$ cat src/rtl/pipeline_ctrl.sv
// Stall/bubble controller for the 5-stage pipeline: load-use, M-stage jump flush
// and memory freeze, plus a wait-state FSM, sticky timeout and perf counters.
module pipeline_ctrl #(
    parameter int MAX_WAIT = 64
) (
    input  logic        clk,
    input  logic        reset,
    input  logic [4:0]  d_rs,
    input  logic [4:0]  d_rt,
    input  logic        d_use_rs,
    input  logic        d_use_rt,
    input  logic        e_wreg,
    input  logic        e_m2reg,
    input  logic [4:0]  e_rn,
    input  logic        m_do_jmp,
    input  logic        m_mem_req,
    input  logic        m_mem_ready,
    output logic        f_stall,
    output logic        d_stall,
    output logic        e_stall,
    output logic        m_stall,
    output logic        d_bubble,
    output logic        e_bubble,
    output logic        m_bubble,
    output logic        w_bubble,
    output logic        mem_timeout,
    output logic [31:0] stall_cycles,
    output logic [15:0] flush_count
);

    localparam int            CW   = $clog2(MAX_WAIT + 1);
    localparam logic [CW-1:0] WMAX = CW'(MAX_WAIT);

    typedef enum logic [0:0] {
        RUN      = 1'b0,
        MEM_WAIT = 1'b1
    } state_t;

    state_t        state_q;
    logic [CW-1:0] wait_cnt_q;
    logic          mem_timeout_q;
    logic [31:0]   stall_cycles_q, stall_cycles_d;
    logic [15:0]   flush_count_q,  flush_count_d;

    logic mem_hold, jmp, lu, rs_hit, rt_hit;

    always_comb begin
        mem_hold = m_mem_req & ~m_mem_ready;
        jmp      = m_do_jmp & ~mem_hold;
        rs_hit   = d_use_rs & (d_rs == e_rn);
        rt_hit   = d_use_rt & (d_rt == e_rn);
        lu       = e_wreg & e_m2reg & (e_rn != 5'd0) & (rs_hit | rt_hit) & ~mem_hold & ~jmp;
    end

    // Outputs are forced quiet while reset is held, independent of the inputs.
    always_comb begin
        f_stall  = ~reset & (mem_hold | lu);
        d_stall  = ~reset & (mem_hold | lu);
        e_stall  = ~reset & mem_hold;
        m_stall  = ~reset & mem_hold;
        d_bubble = ~reset & jmp;
        e_bubble = ~reset & (jmp | lu);
        m_bubble = ~reset & jmp;
        w_bubble = ~reset & mem_hold;
    end

    always_comb begin
        stall_cycles_d = stall_cycles_q;
        flush_count_d  = flush_count_q;
        if (f_stall && stall_cycles_q != 32'hFFFF_FFFF)
            stall_cycles_d = stall_cycles_q + 32'd1;
        if (jmp && flush_count_q != 16'hFFFF)
            flush_count_d = flush_count_q + 16'd1;
    end

    always_ff @(posedge clk or posedge reset) begin
        if (reset) begin
            stall_cycles_q <= 32'd0;
            flush_count_q  <= 16'd0;
        end else begin
            stall_cycles_q <= stall_cycles_d;
            flush_count_q  <= flush_count_d;
        end
    end

    always_ff @(posedge clk or posedge reset) begin
        if (reset) begin
            state_q       <= RUN;
            wait_cnt_q    <= '0;
            mem_timeout_q <= 1'b0;
        end else begin
            if (mem_hold && wait_cnt_q == WMAX)
                mem_timeout_q <= 1'b1;
            case (state_q)
                RUN: begin
                    if (mem_hold) begin
                        state_q    <= MEM_WAIT;
                        wait_cnt_q <= CW'(1);
                    end
                end
                MEM_WAIT: begin
                    if (mem_hold) begin
                        if (wait_cnt_q != WMAX)
                            wait_cnt_q <= wait_cnt_q + CW'(1);
                    end else begin
                        state_q    <= RUN;
                        wait_cnt_q <= '0;
                    end
                end
                default: begin
                    state_q    <= RUN;
                    wait_cnt_q <= '0;
                end
            endcase
        end
    end

    assign mem_timeout  = mem_timeout_q;
    assign stall_cycles = stall_cycles_q;
    assign flush_count  = flush_count_q;

endmodule
$ cat config.mk
export PLATFORM = ihp-sg13g2
export DESIGN_NAME = pipeline_ctrl
export DESIGN_NICKNAME = d
export VERILOG_FILES = /design/src/rtl/pipeline_ctrl.sv
export SDC_FILE = /design/constraint.sdc
export NUM_CORES = 1
export LEC_CHECK = 0
export ABC_AREA = 1
export ABC_CLOCK_PERIOD_IN_PS = 2800
export BUFFER_PORTS_ARGS = -buffer_cell sg13g2_buf_1
export CELL_PAD_IN_SITES_DETAIL_PLACEMENT = 1
export CELL_PAD_IN_SITES_GLOBAL_PLACEMENT = 1
export CORE_ASPECT_RATIO = 1.4
export CORE_MARGIN = 18
export CORE_UTILIZATION = 40
export DETAILED_ROUTE_END_ITERATION = 6
export PLACE_DENSITY_LB_ADDON = 0.1
export SKIP_CTS_REPAIR_TIMING = 1
export SYNTH_ARGS = -nofsm -noshare
export SYNTH_HDL_FRONTEND = slang
export SYNTH_SLANG_ARGS = --single-unit
$ cat constraint.sdc
create_clock -name clk -period 2.8 [get_ports clk]
set_input_delay 0.14 -clock clk [delete_from_list [all_inputs] [get_ports clk]]
set_output_delay 0.14 -clock clk [all_outputs]
set_load 0.02 [all_outputs]
$ cat ihp-sg13g2_excerpts/config.mk
# Excerpt of ihp-sg13g2/config.mk
# A value set with ?= is a default, which the design's own settings replace.
export DONT_USE_CELLS += \
sg13g2_lgcp_1 \
sg13g2_sighold \
sg13g2_slgcp_1 \
sg13g2_dfrbp_2
export IO_PLACER_V ?= Metal2
export IO_PLACER_H ?= Metal3
export CORE_MARGIN ?= 17.5
export PLACE_DENSITY ?= 0.65
export MIN_ROUTING_LAYER    ?= Metal2
export MAX_ROUTING_LAYER    ?= Metal5
$ cat ihp-sg13g2_excerpts/tech.lef
# Excerpt of ihp-sg13g2/lef/sg13g2_tech.lef
LAYER Metal1
  TYPE ROUTING ;
  DIRECTION HORIZONTAL ;
  PITCH 0.42 ;
  WIDTH 0.16 ;
END Metal1
LAYER Metal2
  TYPE ROUTING ;
  DIRECTION VERTICAL ;
  PITCH 0.48 ;
  WIDTH 0.20 ;
END Metal2
LAYER Metal3
  TYPE ROUTING ;
  DIRECTION HORIZONTAL ;
  PITCH 0.42 ;
  WIDTH 0.20 ;
END Metal3
LAYER Metal4
  TYPE ROUTING ;
  DIRECTION VERTICAL ;
  PITCH 0.48 ;
  WIDTH 0.20 ;
END Metal4
LAYER Metal5
  TYPE ROUTING ;
  DIRECTION HORIZONTAL ;
  PITCH 0.42 ;
  WIDTH 0.20 ;
END Metal5
# Excerpt of ihp-sg13g2/lef/sg13g2_stdcell.lef
SITE CoreSite
  CLASS CORE ;
  SIZE 0.48 BY 3.78 ;
END CoreSite
$ cat ihp-sg13g2_excerpts/setRC.tcl
# Excerpt of ihp-sg13g2/setRC.tcl
# Resistance in kohm and capacitance in pF, per um of wire. Final timing uses extracted values instead.
set_layer_rc -layer Metal2 -resistance 2.53519E-03 -capacitance 1.69121E-04
set_layer_rc -layer Metal3 -resistance 1.54329E-03 -capacitance 1.82832E-04
set_layer_rc -layer Metal4 -resistance 6.31424E-04 -capacitance 1.66454E-04
set_layer_rc -layer Metal5 -resistance 6.84051E-04 -capacitance 8.57431E-05
set_wire_rc -signal -resistance 2.07259E-03 -capacitance 1.73072E-04
set_wire_rc -clock -resistance 2.48603E-03 -capacitance 1.44812E-04
$ cat ihp-sg13g2_excerpts/cells.lib
/* An excerpt, not the whole library; the values are those that the flow read. It holds, for a
   selection of cell families, the type with the most total area after synthesis of the first run.
   It also covers part of the worst setup path after layout of the first run. Delay tables are given
   for some arcs of that path. Everything else is left out. */
/* ihp-sg13g2/lib/sg13g2_stdcell_typ_1p20V_25C.lib */
library (sg13g2_stdcell_typ_1p20V_25C) {
  delay_model : table_lookup;
  capacitive_load_unit (1,pf);
  leakage_power_unit : "1pW";
  time_unit : "1ns";
  voltage_unit : "1V";
  input_threshold_pct_fall : 50;
  input_threshold_pct_rise : 50;
  nom_temperature : 25;
  nom_voltage : 1.2;
  output_threshold_pct_fall : 50;
  output_threshold_pct_rise : 50;
  slew_lower_threshold_pct_fall : 20;
  slew_lower_threshold_pct_rise : 20;
  slew_upper_threshold_pct_fall : 80;
  slew_upper_threshold_pct_rise : 80;
  operating_conditions (sg13g2_stdcell_typ_1p20V_25C) {
    process : 1;
    temperature : 25;
    voltage : 1.2;
  }
  lu_table_template (TIMING_DELAY_7x7ds1) {
    variable_1 : input_net_transition;
    variable_2 : total_output_net_capacitance;
  }
  cell (sg13g2_buf_8) {
    area : 23.5872;
    pin (X) {
      direction : "output";
      function : "A";
      timing () {
        related_pin : "A";
        timing_sense : positive_unate;
        timing_type : combinational;
        cell_fall (TIMING_DELAY_7x7ds1) {
          index_1 ("0.0186, 0.0966, 0.174, 0.3294, 0.6408, 1.263, 2.5074");
          index_2 ("0.001, 0.1872, 0.312, 0.5184, 0.864, 1.44, 2.4");
          values ( \
            "0.0630408, 0.128584, 0.164302, 0.222447, 0.319423, 0.480942, 0.749679", \
            "0.100198, 0.166951, 0.202729, 0.260967, 0.357986, 0.519298, 0.787991", \
            "0.124937, 0.193854, 0.229647, 0.287936, 0.384826, 0.546217, 0.814808", \
            "0.160674, 0.234479, 0.270332, 0.328381, 0.425315, 0.58644, 0.855168", \
            "0.209615, 0.292884, 0.329405, 0.386781, 0.483137, 0.643491, 0.912004", \
            "0.270826, 0.368124, 0.405768, 0.465241, 0.5607, 0.720198, 0.98756", \
            "0.347584, 0.465706, 0.509064, 0.569767, 0.666411, 0.82741, 1.09411" \
          );
        }
      }
    }
    pin (A) {
      direction : "input";
      capacitance : 0.00856578;
    }
  }
  cell (sg13g2_dfrbpq_1) {
    area : 48.9888;
    cell_leakage_power : 510.516;
    pin (Q) {
      direction : "output";
      function : "IQ";
    }
    pin (CLK) {
      direction : "input";
      capacitance : 0.00276968;
    }
    pin (D) {
      direction : "input";
      capacitance : 0.00141962;
    }
    pin (RESET_B) {
      direction : "input";
      capacitance : 0.00508666;
    }
    ff (IQ,IQN) {
      clear : "RESET_B'";
      clocked_on : "CLK";
      next_state : "D";
    }
  }
  cell (sg13g2_nand2_1) {
    area : 7.2576;
    cell_leakage_power : 81.2456;
    pin (Y) {
      direction : "output";
      function : "!(A*B)";
    }
    pin (A) {
      direction : "input";
      capacitance : 0.00288593;
    }
    pin (B) {
      direction : "input";
      capacitance : 0.00297812;
    }
  }
  cell (sg13g2_nand4_1) {
    area : 10.8864;
    pin (Y) {
      direction : "output";
      function : "!(A*B*C*D)";
      timing () {
        related_pin : "D";
        timing_sense : negative_unate;
        timing_type : combinational;
        cell_fall (TIMING_DELAY_7x7ds1) {
          index_1 ("0.0186, 0.0966, 0.174, 0.3294, 0.6408, 1.263, 2.5074");
          index_2 ("0.001, 0.0234, 0.039, 0.0648, 0.108, 0.18, 0.3");
          values ( \
            "0.0829563, 0.26089, 0.383439, 0.585524, 0.924268, 1.4886, 2.429", \
            "0.108794, 0.289985, 0.412895, 0.615797, 0.954387, 1.51909, 2.45905", \
            "0.1265, 0.313436, 0.436884, 0.639755, 0.978807, 1.54337, 2.48389", \
            "0.15249, 0.354015, 0.480567, 0.684932, 1.02435, 1.58912, 2.53059", \
            "0.187634, 0.422377, 0.557601, 0.77073, 1.11463, 1.68012, 2.62139", \
            "0.228723, 0.531543, 0.685669, 0.918641, 1.28188, 1.86062, 2.80524", \
            "0.284925, 0.693449, 0.885356, 1.15815, 1.56272, 2.18255, 3.1595" \
          );
        }
      }
    }
    pin (A) {
      direction : "input";
      capacitance : 0.00287103;
    }
    pin (B) {
      direction : "input";
      capacitance : 0.00301034;
    }
    pin (C) {
      direction : "input";
      capacitance : 0.00302907;
    }
    pin (D) {
      direction : "input";
      capacitance : 0.00299934;
    }
  }
  cell (sg13g2_nor3_2) {
    area : 16.3296;
    pin (Y) {
      direction : "output";
      function : "!(A+B+C)";
      timing () {
        related_pin : "A";
        timing_sense : negative_unate;
        timing_type : combinational;
        cell_rise (TIMING_DELAY_7x7ds1) {
          index_1 ("0.0186, 0.0966, 0.174, 0.3294, 0.6408, 1.263, 2.5074");
          index_2 ("0.001, 0.0468, 0.078, 0.1296, 0.216, 0.36, 0.6");
          values ( \
            "0.0698204, 0.274513, 0.411829, 0.638429, 1.01783, 1.65016, 2.70379", \
            "0.0948904, 0.301871, 0.439684, 0.66699, 1.04692, 1.67923, 2.73304", \
            "0.109775, 0.323608, 0.461461, 0.688967, 1.06903, 1.70201, 2.75691", \
            "0.128533, 0.362803, 0.502901, 0.731004, 1.11134, 1.74478, 2.79978", \
            "0.149125, 0.428172, 0.57874, 0.814054, 1.19694, 1.83053, 2.88534", \
            "0.168562, 0.527175, 0.698296, 0.957682, 1.35908, 2.00138, 3.05584", \
            "0.199321, 0.666973, 0.881741, 1.18385, 1.63132, 2.31513, 3.39595" \
          );
        }
      }
    }
    pin (A) {
      direction : "input";
      capacitance : 0.00575969;
    }
    pin (B) {
      direction : "input";
      capacitance : 0.0057518;
    }
    pin (C) {
      direction : "input";
      capacitance : 0.00557185;
    }
  }
  cell (sg13g2_xnor2_1) {
    area : 14.5152;
    cell_leakage_power : 194.767;
    pin (Y) {
      direction : "output";
      function : "!(A^B)";
    }
    pin (A) {
      direction : "input";
      capacitance : 0.00562179;
    }
    pin (B) {
      direction : "input";
      capacitance : 0.00508831;
    }
  }
}
; ---- The excerpt's cells in the synthesized netlist of the first run
[synth_cells_by_type]
columns = cell, n, total_area_um2
row1 = dfrbpq_1, 57, 2792.4
row2 = xnor2_1, 34, 493.5
row3 = nand2_1, 54, 391.9
row4 = buf_8, 6, 141.5
row5 = nor3_2, 5, 81.6
row6 = nand4_1, 4, 43.5
row7 = other types (19), 195, 1582.1
row8 = all cells, 355, 5526.6

; ---- Worst setup path after layout of the first run, arc by arc
; Loads are pin plus wire capacitance. Wire resistance can move a delay away from a plain table lookup.
[layout_path_start]
path_type = flip-flop to flip-flop
launch_clock_arrival_ns = 0.3331
[layout_path_arcs]
columns = cell, arc, edges, wire_delay_in_ns, input_slew_ns, fanout, load_pF, cell_delay_ns, t_out_ns
row1 = dfrbpq_2, CLK -> Q, rise -> rise, 0.0000, 0.0322, 4, 0.0193, 0.2026, 0.5357
row2 = nand2_2, B -> Y, rise -> fall, 0.0002, 0.0516, 3, 0.0145, 0.0744, 0.6104
row3 = nor3_2, A -> Y, fall -> rise, 0.0002, 0.0566, 4, 0.0170, 0.1540, 0.7646
row4 = nand4_1, D -> Y, rise -> fall, 0.0001, 0.1399, 1, 0.0053, 0.1541, 0.9188
row5 = buf_2, A -> X, fall -> fall, 0.0000, 0.1037, 3, 0.0179, 0.1226, 1.0414
row6 = nor3_2, B -> Y, fall -> rise, 0.0004, 0.0414, 3, 0.0148, 0.1340, 1.1758
row7 = nand4_1, D -> Y, rise -> fall, 0.0001, 0.1287, 2, 0.0091, 0.1826, 1.3585
row8 = nor3_2, B -> Y, fall -> rise, 0.0000, 0.1431, 3, 0.0134, 0.1567, 1.5152
row9 = nand4_1, B -> Y, rise -> fall, 0.0002, 0.1255, 2, 0.0120, 0.1970, 1.7124
row10 = nor3_2, A -> Y, fall -> rise, 0.0002, 0.1683, 3, 0.0146, 0.1720, 1.8846
row11 = nand3_1, C -> Y, rise -> fall, 0.0001, 0.1296, 3, 0.0163, 0.1887, 2.0734
row12 = nor3_2, B -> Y, fall -> rise, 0.0002, 0.1588, 3, 0.0150, 0.1677, 2.2412
row13 = nand3_1, B -> Y, rise -> fall, 0.0002, 0.1358, 2, 0.0102, 0.1502, 2.3916
row14 = nor2b_2, A -> Y, fall -> rise, 0.0001, 0.1145, 1, 0.0072, 0.0749, 2.4667
row15 = nor2b_2, A -> Y, rise -> fall, 0.0000, 0.0626, 5, 0.0304, 0.0764, 2.5431
row16 = buf_8, A -> X, fall -> fall, 0.0004, 0.0646, 8, 0.0409, 0.0988, 2.6423
row17 = buf_2, A -> X, fall -> fall, 0.0010, 0.0311, 6, 0.0234, 0.0969, 2.7402
row18 = o21ai_1, A2 -> Y, fall -> rise, 0.0004, 0.0478, 1, 0.0023, 0.0786, 2.8192
[layout_capture]
arrival_ns = 2.8192
required_time_ns = 3.0073
setup_slack_ns = 0.1881

==> results of run 1 <==
## Yosys cell counts (2+ instances only)
cell | count | area [sq um]
a21oi_1 | 11 | 99.8
a22oi_1 | 2 | 21.7
and2_1 | 5 | 45.4
buf_1 | 4 | 29.0
buf_8 | 6 | 142
dfrbpq_1 | 57 | 2790
inv_1 | 52 | 283
nand2_1 | 54 | 392
nand2_2 | 2 | 21.8
nand2b_1 | 5 | 45.4
nand3_1 | 12 | 109
nand3b_1 | 2 | 25.4
nand4_1 | 4 | 43.5
nor2_1 | 31 | 225
nor2b_1 | 8 | 72.6
nor2b_2 | 2 | 25.4
nor3_1 | 10 | 90.7
nor3_2 | 5 | 81.6
nor4_1 | 7 | 76.2
o21ai_1 | 36 | 327
xnor2_1 | 34 | 494
xor2_1 | 3 | 43.5
## worst max-delay path, stage by stage (launching register included)
cell      delay (ns)
dfrbpq_2        0.20
nand2_2         0.07
nor3_2          0.15
nand4_1         0.15
buf_2           0.12
nor3_2          0.13
nand4_1         0.18
nor3_2          0.16
nand4_1         0.20
nor3_2          0.17
nand3_1         0.19
nor3_2          0.17
nand3_1         0.15
nor2b_2         0.07
nor2b_2         0.08
buf_8           0.10
buf_2           0.10
o21ai_1         0.08
## worst max path at each step
stage | slack, ns | to | cells after the start
2_1_floorplan | 0.29 | stall_cycles[0]$_DFFE_PP0P_ | 16
3_3_place_gp | 0.21 | stall_cycles[24]$_DFFE_PP0P_ | 16
3_5_place_dp | 0.006 | stall_cycles[16]$_DFFE_PP0P_ | 17
4_1_cts | 0.006 | stall_cycles[16]$_DFFE_PP0P_ | 17
5_1_grt | -0.09 | stall_cycles[9]$_DFFE_PP0P_ | 18
6_report | 0.19 | stall_cycles[19]$_DFFE_PP0P_ | 17
## flip-flops by register name (all words and copies together), names as in the netlist
| register | flops |
|---|---|
| flush_count | 16 |
| mem_timeout | 1 |
| stall_cycles | 32 |
| state_q | 1 |
| wait_cnt_q | 7 |
## layout make-up
cell class | count | area (sq um)
multi-input cells | 236 | 2290
fillers | 993 | 6740
clock buffers | 17 | 392
clock inverters | 7 | 38.1
flip-flops and latches | 57 | 2800
repair buffers | 119 | 920
inverters | 52 | 283
## metal layers
| layer | routed length (um) | vias up | share of wire (%) | track usage, % |
|---|---|---|---|---|
| Metal1 | - | 1441 | - | - |
| Metal2 | 6600 | 1099 | 59 | 17.8 |
| Metal4 | 41 | 0 | 0.36 | 0 |
| Metal3 | 4610 | 11 | 41 | 10.3 |
| Metal5 | 0 | - | 0 | 0 |
## per-stage QoR
step | hold WS, ns | cell area (sq um)
after global placement | 0.277 | 6100
final | 0.118 | 6720
after global routing | 0.108 | 6720
after floorplan | 0.228 | 5530
after detailed placement | 0.273 | 6100
after CTS | -0.0364 | 6530
## cell families (layout without fill, tap and decap cells)
kind of cell	count (synthesis)	after routing	synth area share [%]
AO/OA/AOI/OAI	51	51	8.60
XOR/XNOR	37	37	9.72
buffers and inverters	62	195	8.21
flip-flops	57	57	50.5
AND/OR/NAND/NOR	148	148	22.9
## power breakdown
group          switching, mW  total (mW)  internal [mW]
Clock                  0.244       0.682          0.437
Combinational          0.244       0.393          0.149
Sequential            0.0671        1.34           1.27
==> reports/metrics.yaml, run 1 <==
path_clk_slew_ns: 0.03
r2r-start: "stall_cycles[1]$_DFFE_PP0P_"
grt_max_degree: 17
peakVddDrop_mv: 2.15
hold_class: "primary input to flip-flop"
cts_buffers: 17
wire_per_inst_um: 23.0
synth_nets: 379
die_x_um: 135
post-place-cells: 446
final_cells: 488
pin_count: 81
fanout_violations: 1
hold_path_end: "mem_timeout$_DFFE_PP0P_"
port_buffers: 80
taps: 0
path_class: "flip-flop to flip-flop"
power.density_nw_per_um2: 359
area_growth_syn_to_layout_pct: 21.6
post-route-worst-setup-slack_ns: 0.188
ys_ff_latch: 57
dieArea_sq_um: 23700
rows: 36
grt_pass1_vias: 2808
cts_tree: "built"
clock_skew_ns: 0.00629
ys_seq_area_share_pct: 50.5
grt_overflow_total: 0
antenna_found_initial: 0
rr_worst_depth: 17
cap_viol_max_count: 0
final_core_util_pct: 49.9
postSynthCellCount: 355
netlist_area_sq_um: 5530
first_pass_iters: 4
yosys_most_used_dff: "dfrbpq_1"
synth_cell_types: 25
endpoint_kind: "flip-flop"
finalHoldViolations: 0
ant_nets: 0
outcome: "finished with violations"
hold_start: "m_mem_req"
fmax_mhz: 383
final_common_cell: "buf_1"
dieHeight_um: 175
layout-drive-gt1-share_pct: 7.79
start_util_pct: 41.1
syn_area_per_cell_sq_um: 15.6
critPathRequiredTime_ns: 3.01
violations: "fanout limit"
cp_max_fo: 8
place_hpwl_um: 8940
core_sq_um: 13500
drc: 0
tightest_slew_ns: 0.299
htree_levels: 4
ff2ff_setup_slack_ns: 0.19
setup_tns_ns: 0
layout_common_cells: "110 x buf_1, 59 x inv_1, 55 x dfrbpq_1"
cts_buffer_depth: 2
startpoint: "stall_cycles[1]$_DFFE_PP0P_"
power_leakage_nw: 402
fin_nets: 507
start_kind: "flip-flop"
fin_crit_ns: 2.61
cts_sinks: 57
ys_warn_count: 1
holdPathStages: 3
gp_congestion: 0.619
grt_pass1_wl_um: 17800
clk_latency_ns: 0.34
track_usage_pct: 6.84
via_count: 2551
vias_per_cell: 5.23
cp.arrival_ns: 2.82
slew_headroom_pct: 88.1
totalPowerFinal_mw: 2.41
setup-violations-final: 0
cts-root-buf: "buf_4"
finalMaxSlewViolations: 0
routed_wirelength_um: 11200
finalCritPeriodShare_pct: 93.3
reg2reg_to: "stall_cycles[19]$_DFFE_PP0P_"
diodes: 0
dp_slack_ns: 0.00627
drt_iter0_markers: 112
No activity file was read; power rests on OpenSTA's default activity.
==> run 2, diff against run 1 <==
ABC_CLOCK_PERIOD_IN_PS = 3020   (was 2800)
CORE_ASPECT_RATIO = not set   (was 1.4)
PLACE_DENSITY_LB_ADDON = 0.25   (was 0.1)
clock period = 3.02 ns   (was 2.8 ns; I/O delays follow)
==> reports/metrics.yaml, run 2 (synthesized netlist as in run 1, its figures left out) <==
outcome: "finished with violations"
violations: "fanout limit"
fmax_mhz: 363  # -5.1%
final_common_cell: "buf_1"
fin_nets: 494  # -2.6%
cts_sinks: 57  # unchanged
hold_class: "primary input to flip-flop"
cp_max_fo: 8  # unchanged
port_buffers: 80  # unchanged
tightest_slew_ns: 0.278  # -0.0215 ns
setup_tns_ns: 0  # unchanged
cts_buffer_depth: 2  # unchanged
power.density_nw_per_um2: 338  # -5.8%
drt_iter0_markers: 132  # +18%
start_util_pct: 41.6  # +0.54 points
peakVddDrop_mv: 4.80  # +120%
pin_count: 81  # unchanged
first_pass_iters: 4  # unchanged
via_count: 2653  # +4.0%
design_area_sq_um: 6570  # -2.3%
die_x_um: 154  # +13%
fanout_violations: 1  # unchanged
start_kind: "flip-flop"
finalCritPeriodShare_pct: 91.1  # -2.2 points
power_leakage_nw: 400  # -0.53%
routed_wirelength_um: 11400  # +0.97%
layout_common_cells: "104 x buf_1, 59 x inv_1, 57 x dfrbpq_1"
finalHoldViolations: 0  # unchanged
rows: 30  # -17%
holdPathStages: 2  # -1
grt_pass1_wl_um: 18400  # +2.9%
wire_per_inst_um: 23.9  # +3.7%
cp.arrival_ns: 2.95  # +0.13 ns
vias_per_cell: 5.59  # +6.8%
place_hpwl_um: 8820  # -1.4%
hold_start: "m_mem_req"
path_class: "flip-flop to flip-flop"
gp_congestion: 0.468  # -24%
htree_levels: 4  # unchanged
dieHeight_um: 154  # -12%
r2r-start: "stall_cycles[0]$_DFFE_PP0P_"
ff2ff_setup_slack_ns: 0.27  # +0.08 ns
largest_reg_flops: 32  # unchanged
layout-drive-gt1-share_pct: 5.89  # -1.9 points
hold_path_end: "state_q$_DFF_PP0_"
post_dp_cell_area_sq_um: 6050  # -0.71%
seqCellArea_sq_um: 2790  # -0.13%
clk_latency_ns: 0.33  # about the same
finalMaxSlewViolations: 0  # unchanged
cts_buffers: 17  # unchanged
setup-violations-final: 0  # unchanged
grt_max_degree: 17  # unchanged
area_growth_syn_to_layout_pct: 18.8
rr_worst_depth: 17  # unchanged
cap_viol_max_count: 0  # unchanged
clock_skew_ns: 0.00538  # -0.000914 ns
drc: 0  # unchanged
track_usage_pct: 6.91  # +0.068 points
cts-root-buf: "buf_4"
grt_pass1_vias: 2800  # -0.28%
multiInputGateArea_sq_um: 2280  # -0.48%
fillers: 969  # -2.4%
slew_headroom_pct: 88.9  # +0.86 points
antenna_found_initial: 0  # unchanged
endpoint_kind: "flip-flop"
grt_overflow_total: 0  # unchanged
ant_nets: 0  # unchanged
taps: 0  # unchanged
critPathRequiredTime_ns: 3.22  # +0.21 ns
cts_tree: "built"
fin_crit_ns: 2.75  # +0.139 ns
diodes: 0  # unchanged
path_clk_slew_ns: 0.03  # about the same
reg2reg_to: "stall_cycles[19]$_DFFE_PP0P_"
dieArea_sq_um: 23600  # -0.51%
core_sq_um: 13300  # -1.3%
run 2: changes by cell type in the layout (fill, tap and decap cells not counted), sizes merged:
cell	before	now
buf	134	122
dlygate4sd3	2	1
run 2: report_power, final:
group	internal (mW)	switching [mW]
Combinational	0.125	0.218
Sequential	1.17	0.0650
Clock	0.405	0.230
Total	1.70	0.513
run 2: critical path, stage by stage (launching register included):
cell,delay (ns)
dfrbpq_1,0.23
nand2_2,0.09
nor3_2,0.14
nand4_1,0.26
nor3_2,0.16
nand4_1,0.15
buf_2,0.11
nor3_2,0.12
nand4_1,0.19
nor3_2,0.15
nand3_1,0.13
buf_1,0.12
nor3_2,0.13
nand3_1,0.19
nor2b_2,0.09
nor2b_2,0.09
buf_1,0.16
o21ai_1,0.11
run 2: metal layers:
layer / up-vias / share of wire (%) / wire, um / GRT usage [%]
Metal5: - / 0 / 0 / 0
Metal4: 0 / 1.6 / 185 / 0
Metal3: 31 / 38 / 4370 / 9.71
Metal2: 1210 / 60 / 6800 / 19.1
Metal1: 1412 / - / - / -
run 2: how the worst max path moves through the flow:
stage	startpoint	endpoint	slack, ns	depth (start not counted)
after floorplan	stall_cycles[0]$_DFFE_PP0P_	stall_cycles[0]$_DFFE_PP0P_	0.51	16
after global placement	stall_cycles[0]$_DFFE_PP0P_	stall_cycles[10]$_DFFE_PP0P_	0.29	17
after detailed placement	stall_cycles[1]$_DFFE_PP0P_	stall_cycles[23]$_DFFE_PP0P_	0.15	15
after CTS	stall_cycles[0]$_DFFE_PP0P_	stall_cycles[16]$_DFFE_PP0P_	0.14	17
after global routing	stall_cycles[0]$_DFFE_PP0P_	stall_cycles[24]$_DFFE_PP0P_	-0.04	17
final	stall_cycles[0]$_DFFE_PP0P_	stall_cycles[19]$_DFFE_PP0P_	0.27	17
run 2: stage by stage:
stage                     hold WS (ns)  std cells  power [mW]  worst slack (ns)  utilization (%)
after global placement           0.273        441        1.59             0.288             45.6
after global routing            0.0215        475        2.33           -0.0392             49.4
final                           0.0264        475        2.22             0.269             49.4
after CTS                     -0.00743        465        2.24             0.139             48.8
after detailed placement         0.276        441        1.60             0.154             45.6
after floorplan                  0.239        355        1.47             0.513                -
run 2: layout make-up:
| class | instances | share of cell area (%) |
|---|---|---|
| multi-input combinational | 236 | 34.7 |
| inverter | 52 | 4.31 |
| sequential | 57 | 42.5 |
| clock buffer | 17 | 5.97 |
| timing repair buffer | 106 | 11.9 |
| clock inverter | 7 | 0.580 |
==> run 3, diff against run 2 <==
HOLD_SLACK_MARGIN = 0.05   (was not set)
==> reports/metrics.yaml, run 3 (synthesized netlist as in run 1, its figures left out) <==
startpoint: "stall_cycles[0]$_DFFE_PP0P_"
wl_metal3_um: 4390  # +0.48%
wl_metal4_um: 207  # +12%
layout-drive-gt1-share_pct: 5.88  # -0.012 points
hold_start: "m_mem_req"
cts_buffer_depth: 2  # unchanged
fmax_mhz: 364  # about the same
slew_headroom_pct: 89.0  # about the same
layout_common_cells: "104 x buf_1, 59 x inv_1, 57 x dfrbpq_1"
track_usage_pct: 6.91  # unchanged
port_buffers: 80  # unchanged
power.density_nw_per_um2: 337  # -0.22%
area_growth_syn_to_layout_pct: 19.1
vias_per_cell: 5.58  # about the same
crit_slowest_cell: "nand4_1"
clk_latency_ns: 0.33  # about the same
power_leakage_nw: 399  # -0.29%
gp_congestion: 0.468  # unchanged
cp.arrival_ns: 2.95  # about the same
cts-root-buf: "buf_4"
peakVddDrop_mv: 4.80  # about the same
die_x_um: 154  # unchanged
fin_nets: 495  # +0.20%
taps: 0  # unchanged
drc: 0  # unchanged
post-route-worst-setup-slack_ns: 0.270  # +0.00102 ns
cap_viol_max_count: 0  # unchanged
critPathRequiredTime_ns: 3.22  # about the same
fanout_violations: 1  # unchanged
via_count: 2658  # +0.19%
cts_buffers: 17  # unchanged
grt_pass1_wl_um: 18400  # unchanged
htree_levels: 4  # unchanged
final_common_cell: "buf_1"
endpoint_kind: "flip-flop"
diodes: 0  # unchanged
cpMostUsedCell: "nor3_2"
cts_sinks: 57  # unchanged
dieArea_sq_um: 23600  # unchanged
path_clk_slew_ns: 0.03  # about the same
grt_overflow_total: 0  # unchanged
first_pass_iters: 4  # unchanged
critPathMaxStageDelay_ns: 0.26  # about the same
path_class: "flip-flop to flip-flop"
finalHoldViolations: 0  # unchanged
finalMaxSlewViolations: 0  # unchanged
wl_metal2_um: 6800  # about the same
tightest_slew_ns: 0.276  # -0.00210 ns
setup_tns_ns: 0  # unchanged
grt_pass1_vias: 2800  # unchanged
rows: 30  # unchanged
antenna_found_initial: 0  # unchanged
setup-violations-final: 0  # unchanged
pin_count: 81  # unchanged
dp_slack_ns: 0.154  # unchanged
place_hpwl_um: 8820  # unchanged
totalPowerFinal_mw: 2.22  # about the same
largest_reg_flops: 32  # unchanged
start_util_pct: 41.6  # unchanged
worst-path-buf-inv: 3  # unchanged
fin_crit_ns: 2.75  # -0.00102 ns
wire_per_inst_um: 24.0  # +0.19%
core_sq_um: 13300  # unchanged
outcome: "finished with violations"
dieHeight_um: 154  # unchanged
hold_class: "primary input to flip-flop"
drt_iter0_markers: 122  # -7.6%
ant_nets: 0  # unchanged
start_kind: "flip-flop"
routed_wirelength_um: 11400  # +0.41%
fillers: 970  # +0.10%
clock_skew_ns: 0.00538  # +0.00000242 ns
cts_tree: "built"
r2r-start: "stall_cycles[0]$_DFFE_PP0P_"
worstPathCellList: "nand2_2 -> nor3_2 -> nand4_1 -> nor3_2 -> nand4_1 -> buf_2 -> nor3_2 -> nand4_1 -> nor3_2 -> nand3_1 -> buf_1 -> nor3_2 -> nand3_1 -> nor2b_2 -> nor2b_2 -> buf_1 -> o21ai_1"
finalCritPeriodShare_pct: 91.1  # about the same
grt_max_degree: 17  # unchanged
path_delay_family: "simple AND/OR/NAND/NOR gates"
cp_max_fo: 8  # unchanged
violations: "fanout limit"
## run 3: cell types whose count changed in the layout (fill, tap and decap cells not counted)
cell,change
dlygate4sd3_1,+1
## run 3: path summary, 6_finish.rpt
kind / endpoint / slack, ns / depth (start not counted)
max reg2reg: stall_cycles[19]$_DFFE_PP0P_ / 0.27 / 17
max in group asynchronous: flush_count[2]$_DFFE_PP0P_ / 2.24 / 4
max: stall_cycles[19]$_DFFE_PP0P_ / 0.27 / 17
min reg2reg: flush_count[2]$_DFFE_PP0P_ / 0.29 / 1
min: mem_timeout$_DFFE_PP0P_ / 0.14 / 3
min in group asynchronous: stall_cycles[27]$_DFFE_PP0P_ / 0.24 / 2
## run 3: final cells by class
class                      instances  area (sq um)  area share (%)
clock buffer                      17           392            5.95
inverter                          52           283            4.30
clock inverter                     7          38.1           0.579
multi-input combinational        236          2280            34.6
sequential                        57          2790            42.4
timing repair buffer             107           797            12.1
## run 3: power breakdown
group | total (mW) | switching (mW) | internal, mW
clock network | 0.636 | 0.230 | 0.405
registers | 1.24 | 0.0648 | 1.17
logic | 0.344 | 0.218 | 0.126
## run 3: per-stage QoR
stage,utilization (%),hold slack (ns),instance area (sq um),cells
finish,49.6,0.143,6580,476
global route,49.6,0.145,6580,476
CTS,48.8,-0.00743,6480,465
detailed placement,45.6,0.276,6050,441
global placement,45.6,0.273,6050,441
floorplan,-,0.239,5530,355
## run 3: worst register-to-register path, stage by stage (launching register included)
cell      delay, ns
dfrbpq_1       0.23
nand2_2        0.09
nor3_2         0.14
nand4_1        0.26
nor3_2         0.16
nand4_1        0.15
buf_2          0.11
nor3_2         0.12
nand4_1        0.19
nor3_2         0.15
nand3_1        0.13
buf_1          0.12
nor3_2         0.13
nand3_1        0.19
nor2b_2        0.09
nor2b_2        0.09
buf_1          0.16
o21ai_1        0.11
## run 3: layer usage
layer | GRT usage, % | part of all wire [%] | vias up
Metal1 | - | - | 1413
Metal2 | 19.1 | 60 | 1212
Metal3 | 9.71 | 38 | 33
Metal4 | 0 | 1.8 | 0
Metal5 | 0 | 0 | -
